--- config.mk ---
export PLATFORM = ihp-sg13g2
export DESIGN_NAME = mem_arbiter_flat
export DESIGN_NICKNAME = d
export VERILOG_FILES = /design/src/rtl/mem_arbiter_if.sv /design/src/rtl/mem_arbiter.sv /design/src/flat_wrapper.sv
export SDC_FILE = /design/constraint.sdc
export NUM_CORES = 1
export LEC_CHECK = 0
export ABC_AREA = 1
export BUFFER_PORTS_ARGS = -buffer_cell sg13g2_buf_1
export CAP_MARGIN = 20
export CORE_ASPECT_RATIO = 0.7
export CORE_MARGIN = 20
export CORE_UTILIZATION = 50
export DETAILED_ROUTE_END_ITERATION = 12
export PLACE_DENSITY = 0.84
export SETUP_SLACK_MARGIN = 0.2
export SLEW_MARGIN = 20
export SYNTH_ARGS = -nofsm -noshare
export SYNTH_HDL_FRONTEND = slang
export SYNTH_SLANG_ARGS = --single-unit
--- constraint.sdc ---
create_clock -name clk -period 4.4 [get_ports clk]
set_input_delay 0.88 -clock clk [delete_from_list [all_inputs] [get_ports clk]]
set_output_delay 0.88 -clock clk [all_outputs]
set_load 0.02 [all_outputs]
--- src/rtl/mem_arbiter_if.sv ---
// Bundle of the two requester ports, the memory port and the busy flag of mem_arbiter.
// The slave modport is the arbiter's view. The master modport is the environment's view:
// the requesters plus the memory.
interface mem_arbiter_if;
    logic        cpu_req;
    logic        cpu_we;
    logic [12:0] cpu_addr;
    logic [15:0] cpu_wdata;
    logic        cpu_gnt;
    logic        cpu_done;
    logic [15:0] cpu_rdata;

    logic        dma_req;
    logic        dma_we;
    logic [12:0] dma_addr;
    logic [15:0] dma_wdata;
    logic        dma_gnt;
    logic        dma_done;
    logic [15:0] dma_rdata;

    logic [12:0] mem_addr;
    logic [15:0] mem_wdata;
    logic        mem_re;
    logic        mem_we;
    logic [15:0] mem_rdata;

    logic        busy;

    modport slave (
        input  cpu_req, cpu_we, cpu_addr, cpu_wdata,
        output cpu_gnt, cpu_done, cpu_rdata,
        input  dma_req, dma_we, dma_addr, dma_wdata,
        output dma_gnt, dma_done, dma_rdata,
        output mem_addr, mem_wdata, mem_re, mem_we,
        input  mem_rdata,
        output busy
    );

    modport master (
        output cpu_req, cpu_we, cpu_addr, cpu_wdata,
        input  cpu_gnt, cpu_done, cpu_rdata,
        output dma_req, dma_we, dma_addr, dma_wdata,
        input  dma_gnt, dma_done, dma_rdata,
        input  mem_addr, mem_wdata, mem_re, mem_we,
        output mem_rdata,
        input  busy
    );
endinterface

--- src/rtl/mem_arbiter.sv ---
// Two-requester (CPU, DMA) round-robin arbiter in front of a single-port memory with a
// fixed read latency. One access is in flight at a time: IDLE -> ISSUE -> WAIT -> DONE.
// All outputs are registered.
module mem_arbiter #(
    parameter int unsigned RD_LAT = 2  // mem_re cycle to mem_rdata valid, 1..7
) (
    input  logic         clk,
    input  logic         reset,
    mem_arbiter_if.slave bus
);

    localparam logic [2:0] RdLat = 3'(RD_LAT);

    typedef enum logic [1:0] {StIdle, StIssue, StWait, StDone} state_e;

    state_e      state_q;
    logic [2:0]  cnt_q;
    logic        last_dma_q;  // 1 = DMA was granted last
    logic        win_dma_q;   // requester owning the access in flight
    logic        we_q;
    logic        cpu_gnt_q, cpu_done_q, dma_gnt_q, dma_done_q;
    logic        mem_re_q, mem_we_q, busy_q;
    logic [12:0] mem_addr_q;
    logic [15:0] mem_wdata_q;
    logic [15:0] cpu_rdata_q, dma_rdata_q;

    logic        win_dma;
    logic        win_we;
    logic [12:0] win_addr;
    logic [15:0] win_wdata;

    // Round-robin pick: a lone requester wins, on a tie the one not granted last wins.
    always_comb begin
        win_dma   = bus.dma_req && (!bus.cpu_req || !last_dma_q);
        win_we    = win_dma ? bus.dma_we    : bus.cpu_we;
        win_addr  = win_dma ? bus.dma_addr  : bus.cpu_addr;
        win_wdata = win_dma ? bus.dma_wdata : bus.cpu_wdata;
    end

    // Access sequencer; the outputs for the next state are registered alongside the state.
    always_ff @(posedge clk or posedge reset) begin
        if (reset) begin
            state_q     <= StIdle;
            cnt_q       <= 3'd0;
            last_dma_q  <= 1'b1;
            win_dma_q   <= 1'b0;
            we_q        <= 1'b0;
            cpu_gnt_q   <= 1'b0;
            cpu_done_q  <= 1'b0;
            dma_gnt_q   <= 1'b0;
            dma_done_q  <= 1'b0;
            mem_re_q    <= 1'b0;
            mem_we_q    <= 1'b0;
            busy_q      <= 1'b0;
            mem_addr_q  <= 13'd0;
            mem_wdata_q <= 16'd0;
            cpu_rdata_q <= 16'd0;
            dma_rdata_q <= 16'd0;
        end else begin
            // Pulses and strobes last one cycle unless re-armed below.
            cpu_gnt_q  <= 1'b0;
            dma_gnt_q  <= 1'b0;
            cpu_done_q <= 1'b0;
            dma_done_q <= 1'b0;
            mem_re_q   <= 1'b0;
            mem_we_q   <= 1'b0;
            unique case (state_q)
                StIdle: begin
                    if (bus.cpu_req || bus.dma_req) begin
                        win_dma_q   <= win_dma;
                        last_dma_q  <= win_dma;
                        we_q        <= win_we;
                        mem_addr_q  <= win_addr;
                        mem_wdata_q <= win_wdata;
                        // Armed here so they are visible during the ISSUE cycle.
                        mem_re_q    <= !win_we;
                        mem_we_q    <= win_we;
                        cpu_gnt_q   <= !win_dma;
                        dma_gnt_q   <= win_dma;
                        busy_q      <= 1'b1;
                        state_q     <= StIssue;
                    end
                end
                StIssue: begin
                    cnt_q   <= RdLat;
                    state_q <= StWait;
                end
                StWait: begin
                    cnt_q <= cnt_q - 3'd1;
                    // Count of 1 is the cycle the memory presents read data.
                    if (cnt_q == 3'd1) begin
                        if (!we_q) begin
                            if (win_dma_q) begin
                                dma_rdata_q <= bus.mem_rdata;
                            end else begin
                                cpu_rdata_q <= bus.mem_rdata;
                            end
                        end
                        cpu_done_q <= !win_dma_q;
                        dma_done_q <= win_dma_q;
                        state_q    <= StDone;
                    end
                end
                StDone: begin
                    busy_q  <= 1'b0;
                    state_q <= StIdle;
                end
                default: state_q <= StIdle;
            endcase
        end
    end

    assign bus.cpu_gnt   = cpu_gnt_q;
    assign bus.cpu_done  = cpu_done_q;
    assign bus.cpu_rdata = cpu_rdata_q;
    assign bus.dma_gnt   = dma_gnt_q;
    assign bus.dma_done  = dma_done_q;
    assign bus.dma_rdata = dma_rdata_q;
    assign bus.mem_addr  = mem_addr_q;
    assign bus.mem_wdata = mem_wdata_q;
    assign bus.mem_re    = mem_re_q;
    assign bus.mem_we    = mem_we_q;
    assign bus.busy      = busy_q;

endmodule
--- src/flat_wrapper.sv ---
// flat-port wrapper written by rule: the top's interface ports become plain ports
module mem_arbiter_flat 
#(
    parameter int unsigned RD_LAT = 2                                          
)
  (clk, reset, bus_cpu_req, bus_cpu_we, bus_cpu_addr, bus_cpu_wdata, bus_cpu_gnt, bus_cpu_done, bus_cpu_rdata, bus_dma_req, bus_dma_we, bus_dma_addr, bus_dma_wdata, bus_dma_gnt, bus_dma_done, bus_dma_rdata, bus_mem_addr, bus_mem_wdata, bus_mem_re, bus_mem_we, bus_mem_rdata, bus_busy);
  mem_arbiter_if bus_i ();
  input  logic clk;
  input  logic reset;
  input wire logic [$bits(bus_i.cpu_req)-1:0] bus_cpu_req;
  input wire logic [$bits(bus_i.cpu_we)-1:0] bus_cpu_we;
  input wire logic [$bits(bus_i.cpu_addr)-1:0] bus_cpu_addr;
  input wire logic [$bits(bus_i.cpu_wdata)-1:0] bus_cpu_wdata;
  output wire logic [$bits(bus_i.cpu_gnt)-1:0] bus_cpu_gnt;
  output wire logic [$bits(bus_i.cpu_done)-1:0] bus_cpu_done;
  output wire logic [$bits(bus_i.cpu_rdata)-1:0] bus_cpu_rdata;
  input wire logic [$bits(bus_i.dma_req)-1:0] bus_dma_req;
  input wire logic [$bits(bus_i.dma_we)-1:0] bus_dma_we;
  input wire logic [$bits(bus_i.dma_addr)-1:0] bus_dma_addr;
  input wire logic [$bits(bus_i.dma_wdata)-1:0] bus_dma_wdata;
  output wire logic [$bits(bus_i.dma_gnt)-1:0] bus_dma_gnt;
  output wire logic [$bits(bus_i.dma_done)-1:0] bus_dma_done;
  output wire logic [$bits(bus_i.dma_rdata)-1:0] bus_dma_rdata;
  output wire logic [$bits(bus_i.mem_addr)-1:0] bus_mem_addr;
  output wire logic [$bits(bus_i.mem_wdata)-1:0] bus_mem_wdata;
  output wire logic [$bits(bus_i.mem_re)-1:0] bus_mem_re;
  output wire logic [$bits(bus_i.mem_we)-1:0] bus_mem_we;
  input wire logic [$bits(bus_i.mem_rdata)-1:0] bus_mem_rdata;
  output wire logic [$bits(bus_i.busy)-1:0] bus_busy;
  assign bus_i.cpu_req = bus_cpu_req;
  assign bus_i.cpu_we = bus_cpu_we;
  assign bus_i.cpu_addr = bus_cpu_addr;
  assign bus_i.cpu_wdata = bus_cpu_wdata;
  assign bus_cpu_gnt = bus_i.cpu_gnt;
  assign bus_cpu_done = bus_i.cpu_done;
  assign bus_cpu_rdata = bus_i.cpu_rdata;
  assign bus_i.dma_req = bus_dma_req;
  assign bus_i.dma_we = bus_dma_we;
  assign bus_i.dma_addr = bus_dma_addr;
  assign bus_i.dma_wdata = bus_dma_wdata;
  assign bus_dma_gnt = bus_i.dma_gnt;
  assign bus_dma_done = bus_i.dma_done;
  assign bus_dma_rdata = bus_i.dma_rdata;
  assign bus_mem_addr = bus_i.mem_addr;
  assign bus_mem_wdata = bus_i.mem_wdata;
  assign bus_mem_re = bus_i.mem_re;
  assign bus_mem_we = bus_i.mem_we;
  assign bus_i.mem_rdata = bus_mem_rdata;
  assign bus_busy = bus_i.busy;
  mem_arbiter #(.RD_LAT(RD_LAT)) u_core (.clk(clk), .reset(reset), .bus(bus_i));
endmodule
-- After elaboration in Yosys (flattened, before gate mapping)
Index checks and enable logic that the tools add are counted.
- register bits after elaboration: 76
- bits of input ports: 80
- output and inout port bits: 68
- logic and storage cells: 62
- $add $sub $neg: 1
- equal/unequal tests: 6
- mux-type cells: 21
- bitwise gates (word level): 2
- reduce and logical (&&, ||, !) cells: 16
- operator list (kind ; count):
    16-bit two-way mux ; 1
    1-bit two-way mux ; 14
    13-bit two-way mux ; 1
    2-bit one-hot mux with 4 select lines ; 1
    4-bit AND reduction ; 2
    3-bit one-hot mux with 2 select lines ; 1
    2-bit AND reduction ; 3
    1-bit zero test ; 5
    2-bit equality test, second input constant ; 2
    2-bit two-way mux ; 2
    2-bit by 1-bit != test with 1-bit output, second input constant ; 2
    2-bit nonzero test ; 2
    3-bit by 1-bit equality test with 1-bit output, second input constant ; 1
    3-bit by 1-bit subtractor with 3-bit output, second input constant ; 1
    2-bit by 1-bit equality test with 1-bit output, second input constant ; 1
    2-bit zero test ; 1
    1-bit logical OR ; 2
    1-bit inverter ; 2
    1-bit one-hot mux with 2 select lines ; 1
    1-bit logical AND ; 1

-- Logic depth before layout (Yosys ltp)
Gate-level depths: netlist of run 1.
- word-level depth: 7
- mapped depth: 7
- gate-level depth less buffers: 6

-- Worst setup path after synthesis of run 1
Ideal clock, no wire load.
- path type: input to register
- start: input bus_cpu_req
- end: register u_core.win_dma_q
- library setup time: 0.130 ns
- data arrival time: 1.389 ns
- required time: 4.270 ns
- slack: 2.882 ns
- cell stages on the path: 7
- buffers on the path: 2
- path through: nor2_1 -> nor2b_1 -> buf_2 -> inv_2 -> buf_1 -> nand2_1 -> o21ai_1
- word-level cells in the longest chain between the ends: 3
- elaborated cells between the ends (all ways): 5
- classes of those cells: reduce/logical (5)
- RTL lines (what ; line ; text):
    start, declared ; flat_wrapper.sv:10 ; input wire logic [$bits(bus_i.cpu_req)-1:0] bus_cpu_req;
    1-bit zero test ; mem_arbiter.sv:34 ; win_dma = bus.dma_req && (!bus.cpu_req || !last_dma_q);
    1-bit logical OR ; mem_arbiter.sv:34 ;
    1-bit logical AND ; mem_arbiter.sv:34 ;
    end signal, assigned ; mem_arbiter.sv:70 ; win_dma_q <= win_dma;
    end, declared ; mem_arbiter.sv:19 ; logic win_dma_q;
Parallel ways exist; a longest one is shown, timed or not.
A chain may end at the register's enable or synchronous reset.

-- Worst setup path in the final report of run 1
- start: input bus_cpu_req
- end: register u_core.mem_wdata_q[7] (netlist: u_core.bus.mem_wdata[7])
- word-level cells in the longest chain between the ends: 4
- elaborated cells between the ends (all ways): 6
- classes of those cells: mux (1); reduce/logical (5)
- RTL lines (what ; line ; text):
    1-bit zero test ; mem_arbiter.sv:34 ;
    1-bit logical OR ; mem_arbiter.sv:34 ;
    1-bit logical AND ; mem_arbiter.sv:34 ;
    16-bit two-way mux ; mem_arbiter.sv:37 ; win_wdata = win_dma ? bus.dma_wdata : bus.cpu_wdata;
    end signal, assigned ; mem_arbiter.sv:74 ; mem_wdata_q <= win_wdata;
    end, declared ; mem_arbiter.sv:24 ; logic [15:0] mem_wdata_q;
Parallel ways exist; a longest one is shown, timed or not.

==> results of run 1 <==
metal layers:
metal,track usage,vias up
Metal5,0,-
Metal4,0,0
Metal3,0.1210,57
Metal2,0.2386,1435
Metal1,-,1698
state kept, by name, indices dropped and copies added (netlist names), 2 cells and up:
name and count:
u_core.bus.mem_wdata 16, u_core.bus.dma_rdata 16, u_core.cnt_q 3, u_core.bus.cpu_rdata 16, u_core.state_q 2, u_core.bus.mem_addr 13
critical path: cells and delay by family:
| kind | cells | cell delay (ns) |
|---|---|---|
| buffers and inverters | 3 | 0.48 |
| and+or+nand+nor | 4 | 0.41 |
cell type report:
class / instances / share of cell area
timing repair buffer: 191 / 0.1736
clock inverter: 4 / 0.002727
clock buffer: 17 / 0.04908
inverter: 13 / 0.009316
sequential: 76 / 0.4663
multi-input combinational: 282 / 0.2990
cells in the mapped netlist (all sizes together):
cell type    n
a21oi        2
and2         2
buf         22
dfrbpq      76
inv         13
nand2      138
nand2b      61
nand3       51
nand4       16
nor2         4
nor2b        1
nor3         2
o21ai        5
worst paths after layout:
check / startpoint / endpoint / slack [ns]
min in group asynchronous: reset / u_core.bus.mem_wdata[15]$_DFFE_PP0P_ / 0.85
worst max register to register: u_core.state_q[0]$_DFFE_PP0P_ / u_core.bus.mem_wdata[7]$_DFFE_PP0P_ / 3.14
worst max-delay path: bus_cpu_req / u_core.bus.mem_wdata[7]$_DFFE_PP0P_ / 2.82
worst min register to register: u_core.bus.dma_rdata[3]$_DFFE_PP0P_ / u_core.bus.dma_rdata[3]$_DFFE_PP0P_ / 0.29
max in group asynchronous: reset / u_core.bus.mem_wdata[10]$_DFFE_PP0P_ / 2.88
worst min-delay path: u_core.bus.dma_rdata[3]$_DFFE_PP0P_ / u_core.bus.dma_rdata[3]$_DFFE_PP0P_ / 0.29
stage by stage:
stage	setup WS, ns	hold WS (ns)
finish	2.825	0.2865
global route	2.751	0.3038
CTS	2.836	0.2882
detailed placement	2.514	0.2775
global placement	2.576	0.2735
floorplan	1.991	0.2714
report_power, final:
| part | internal, uW | switching (uW) |
|---|---|---|
| clock | 276 | 176 |
| sequential | 1350 | 104 |
| combinational | 264 | 522 |
logic make-up (layout without fill, tap and decap cells):
kind of cell,after synthesis,in the layout,share of synthesized area
flops,76,76,0.5836
simple gates,275,275,0.3643
buf+inv,35,225,0.04209
compound gates,7,7,0.009954
==> impl_metrics.ini, run 1 <==
[status]
status = complete, but fails checks
violations = fanout limit

[clock_network]
cts-root-buf = buf_4
clk_pin_slew_worst_paths_ns = 0.03
clockBufferDepth = 2
cts.hold.buffers_added = 0
cts_resized = 0
tritoncts = built
cts_buffers = 17
clk-insertion-delay-late_ns = 0.32
cts_max_level = 4
post-cts-setup-buffer-count = 0
clkSinkCount = 76

[floorplan]
core_area_um2 = 12190
row_count = 24
initial_utilization = 0.5232
well_tap_count = 0
die_w_um = 175.0
floorplan.die.height_um = 134.5
die-area_um2 = 23540
ioPinCount = 148

[timing]
timing_max_transition_violations_final = 0
slew_headroom = 0.9032
final_sum_of_negative_setup_slack_ns = 0
final_worst_path_period_share = 0.3580
finalSetupViolations = 0
fmax_mhz = 634.9
drv_fanout = 1
worst-slew-pin-transition_ns = 0.2426
rsz0062_at_grt = false
hold_viol = 0
fin_skew_ns = 0.002440
period_minus_slack_ns = 1.575

[pwr]
p_leak_uw = 0.3042
power_per_cell_area_nw_per_um2 = 337.6
power.total_uw = 2696
peakVddDrop_uv = 17330

[detailed_routing]
routedLengthmetal2_mm = 8.592
wire_length_on_metal3_mm = 5.848
antenna_violating_nets_post_route = 0
drt-total-wl_mm = 14.82
drtPass1Iterations = 4
metal4_wirelength_um = 375
top_layer_used = Metal4
post_route_drc = 0
drt_first_iter_violations = 179
routed_len_inst_um = 25.42
route.vias.total = 3190
avgViaCountPerCell = 5.472

[worst_setup_path]
worst_setup_path_start_kind = input pin
max_incr_delay_on_cp_ns = 0.21
worst_r2r_path_depth = 6
cp_cell_sequence = buf_1 -> nor2_1 -> nor2b_1 -> buf_1 -> buf_1 -> nand3_1 -> nand2_1
cp.arrival_ns = 1.78
crit_path_frequent_cell = buf_1
end_kind = flip-flop
path_class = in2reg
worstPathRequired_ns = 4.60
timing.critical_path.slowest_stage_cell = buf_1
crit_path_max_fanout = 8

[cells_and_area]
final_cell_mix = buf_1 (191), nand2_1 (127), dfrbpq_1 (76)
reg_area_um2 = 3723
drive_above_1_share = 0.05660
area_growth_syn_to_layout_pct = 25.17
finalInstanceArea_um2 = 7985
mostFrequentLayoutCell = buf_1
num-nets-final = 661
antenna-diode-count = 0
fillerInstances = 635
finalCoreUtilization = 0.6549
multiInputGateArea_um2 = 2388
layoutNonFillerInstCount = 583

[logic_synthesis]
synth_area_um2 = 6379
yosysSeqAreaShare = 0.5836
synth-warning-count = 1
postSynthNetCount = 473
post_synth.cell_area_avg_um2 = 16.23
post_synth_main_area_contributors = dfrbpq_1 (58%), nand2_1 (14%), nand2b_1 (8.7%)
synth_seq_cells = 76
post_synth_inst_count = 393
yosysUniqueCellTypes = 19
yosysTopAreaCell = dfrbpq_1
synth_top_area_share = 0.5836

[worst_hold_path]
min_delay_path_depth = 2
tightest_hold_check_type = reg2reg

[grt]
number_of_global_route_vias_before_repair = 3309
global_route_overflow = 0
gr-usage-all-layers = 0.08582
grt_pass1_wl_mm = 22.97
grt_antenna_before_repair = 0
grt_max_degree = 17

[placed_design]
place_congestion = 0.5353
dp_area_um2 = 7571
place_hpwl_mm = 12.20
place.detailed.instances = 562
port_buffers = 147

[job]
max_cap_viol_count = 0
Note: power is estimated with default switching activity, not from simulation.
==> run 2, diff against run 1 <==
Settings changed: ABC_AREA 1 to 0, PLACE_DENSITY 0.84 to 0.83.
Clock period 4.4 ns to 1.5 ns, I/O delays scaled along.
==> run 2 against run 1 <==
  * The run still ends with fanout limit unresolved
  * Routed wire length is 4.0% higher
  * Count of clock-buffer cells in the layout stayed put
  * Cell area is 2.5% higher
  * Global-route usage is 0.18 points higher
  * Clock skew is 0.00082 ns higher
  * Total power grew to 3.0 times the previous value
  * Critical path depth is 3 lower
  * First-iteration DRC count is 32% higher
  * Cell count is 9.3% lower
  * Clock power grew to 2.9 times the previous value
  * Register-to-register slack worse by 2.8 ns
==> impl_metrics.ini, run 2 <==
[timing]
slew_headroom = 0.8998
worst-slew-pin-transition_ns = 0.2512
final_worst_path_period_share = 0.7852
finalSetupViolations = 0
fin_skew_ns = 0.003263
period_minus_slack_ns = 1.178
final_sum_of_negative_setup_slack_ns = 0
final_critical_path_setup_slack_ns = 0.3223
drv_fanout = 1
worst_hold_slack_ns = 0.1412
rsz0062_at_grt = false
hold_viol = 0
fmax_mhz = 849.1
timing_max_transition_violations_final = 0

[clock_network]
cts_buffers = 17
tritoncts = built
clk-insertion-delay-late_ns = 0.33
post-cts-setup-buffer-count = 0
cts_max_level = 4
clkSinkCount = 76
clk_pin_slew_worst_paths_ns = 0.03
cts-root-buf = buf_4
cts.hold.buffers_added = 0
cts_resized = 0
clockBufferDepth = 2

[detailed_routing]
routedLengthmetal2_mm = 8.445
wire_length_on_metal3_mm = 6.647
metal4_wirelength_um = 314
antenna_violating_nets_post_route = 0
route.vias.total = 3182
drt-total-wl_mm = 15.41
post_route_drc = 0
routed_len_inst_um = 29.12
drtPass1Iterations = 4
avgViaCountPerCell = 6.015
drt_first_iter_violations = 236

[status]
violations = fanout limit
status = complete, but fails checks

[grt]
grt_antenna_before_repair = 0
grt_max_degree = 17
number_of_global_route_vias_before_repair = 3464
global_route_overflow = 0
gr-usage-all-layers = 0.08763
grt_pass1_wl_mm = 23.70

[worst_setup_path]
cp.arrival_ns = 1.39
worstPathRequired_ns = 1.71
max_incr_delay_on_cp_ns = 0.24
end_kind = flip-flop
crit_path_max_fanout = 8
worst_r2r_endpoint = u_core.bus.dma_rdata[3]$_DFFE_PP0P_
regToRegStartpoint = u_core.state_q[1]$_DFFE_PP0P_
cp_cell_sequence = nor2b_2 -> and4_1 -> buf_1 -> mux2_1
worst-r2r-setup-slack_ns = 0.32
critical_path_buf_inv_count = 1
worst_setup_path_start_kind = flip-flop
worst_r2r_path_depth = 4
worst_path_dominant_cell_family = simple AND/OR/NAND/NOR gates
path_class = reg2reg
timing.critical_path.slowest_stage_cell = buf_1

[logic_synthesis]
synth_seq_cells = 76
synth_area_um2 = 6637
post_synth.cell_area_avg_um2 = 19.75
yosysSeqAreaShare = 0.5611
synth_top_area_share = 0.5611
yosysUniqueCellTypes = 27
yosysTopAreaCell = dfrbpq_1
yosys.cell_count.top_type = dfrbpq_1
post_synth_main_area_contributors = dfrbpq_1 (56%), mux2_1 (7.7%), a221oi_1 (6.6%)
synth-warning-count = 1
postSynthNetCount = 416
ys.flop_type = dfrbpq_1
yosys-top-cells-count = dfrbpq_1 (76), inv_1 (35), o21ai_1 (35), and2_1 (32), a22oi_1 (31)
post_synth_inst_count = 336

[cells_and_area]
final_cell_mix = buf_1 (191), dfrbpq_1 (76), inv_1 (38)
fillerInstances = 588
multiInputGateArea_um2 = 2308
antenna-diode-count = 0
reg_area_um2 = 3723
area_growth_syn_to_layout_pct = 23.32
finalInstanceArea_um2 = 8185
mostFrequentLayoutCell = buf_1
drive_above_1_share = 0.07940
num-nets-final = 607

[floorplan]
die-area_um2 = 24240
floorplan.die.height_um = 136.4
ioPinCount = 148
core_area_um2 = 12450
well_tap_count = 0
row_count = 24
die_w_um = 177.7
initial_utilization = 0.5329

[worst_hold_path]
tightest_hold_check_type = in2reg
worst_hold_startpoint = bus_cpu_wdata[2]
holdPathEnd = u_core.bus.mem_wdata[2]$_DFFE_PP0P_
min_delay_path_depth = 3

[pwr]
peakVddDrop_uv = 14390
power_per_cell_area_nw_per_um2 = 990.4
power.total_uw = 8106
p_leak_uw = 0.3232

[placed_design]
port_buffers = 147
dpl_worst_slack_ns = 0.2430
dp_area_um2 = 7771
place_congestion = 0.5789
place_hpwl_mm = 12.51

[job]
max_cap_viol_count = 0
[run 2: cell types whose count changed after synthesis, moves of 28 or more]
cell	change
nand2_1	-123
and2_1	+30
nand2b_1	-59
o21ai_1	+30
a221oi_1	+30
nand3_1	-50
a22oi_1	+31
mux2_1	+28
[run 2: worst max-delay path by stage]
stage                             startpoint                              endpoint  slack [ns]  depth (start not counted)
2_1_floorplan                          reset           u_core.bus.busy$_DFFE_PP0P_        0.33                          1
3_3_place_gp                     bus_cpu_req  u_core.bus.mem_wdata[14]$_DFFE_PP0P_        0.32                          6
3_5_place_dp                     bus_cpu_req   u_core.bus.mem_wdata[6]$_DFFE_PP0P_        0.24                          6
4_1_cts        u_core.state_q[1]$_DFFE_PP0P_   u_core.bus.dma_rdata[3]$_DFFE_PP0P_        0.31                          4
5_1_grt        u_core.state_q[0]$_DFFE_PP0P_   u_core.bus.mem_wdata[4]$_DFFE_PP0P_        0.23                          5
6_report       u_core.state_q[1]$_DFFE_PP0P_   u_core.bus.dma_rdata[3]$_DFFE_PP0P_        0.32                          4
[run 2: worst register-to-register path, stage by stage (launching register included)]
cell      delay [ns]
dfrbpq_1        0.23
nor2b_2         0.17
and4_1          0.20
buf_1           0.24
mux2_1          0.22
[run 2: stage by stage]
stage,utilization,instances
2_1_floorplan,-,336
3_3_place_gp,0.6240,508
3_5_place_dp,0.6240,508
4_1_cts,0.6572,529
5_1_grt,0.6572,529
6_report,0.6572,529
[run 2: metal layers]
layer | part of all wire | vias up | GRT usage
Metal2 | 0.55 | 1475 | 0.2268
Metal1 | - | 1644 | -
Metal4 | 0.020 | 0 | 0.001162
Metal3 | 0.43 | 63 | 0.1348
Metal5 | 0 | - | 0
[run 2: report_power, final]
group          total (uW)  internal (uW)  switching, uW
logic                2400            959           1440
clock network        1330            810            515
registers            4380           4040            339
[run 2: cell families after synthesis]
logic type | synth area share
buffers and inverters | 0.09132
muxes | 0.09761
AOI/OAI and AO/OA | 0.1683
and+or+nand+nor | 0.07738
xor gates and xnor gates | 0.004375
DFF | 0.5611
[run 2: cell type report]
| cell class | count | share of cell area |
|---|---|---|
| timing repair buffer | 205 | 0.1891 |
| clock inverter | 4 | 0.002660 |
| inverter | 35 | 0.02350 |
| multi-input combinational | 192 | 0.2820 |
| sequential | 76 | 0.4549 |
| clock buffer | 17 | 0.04788 |
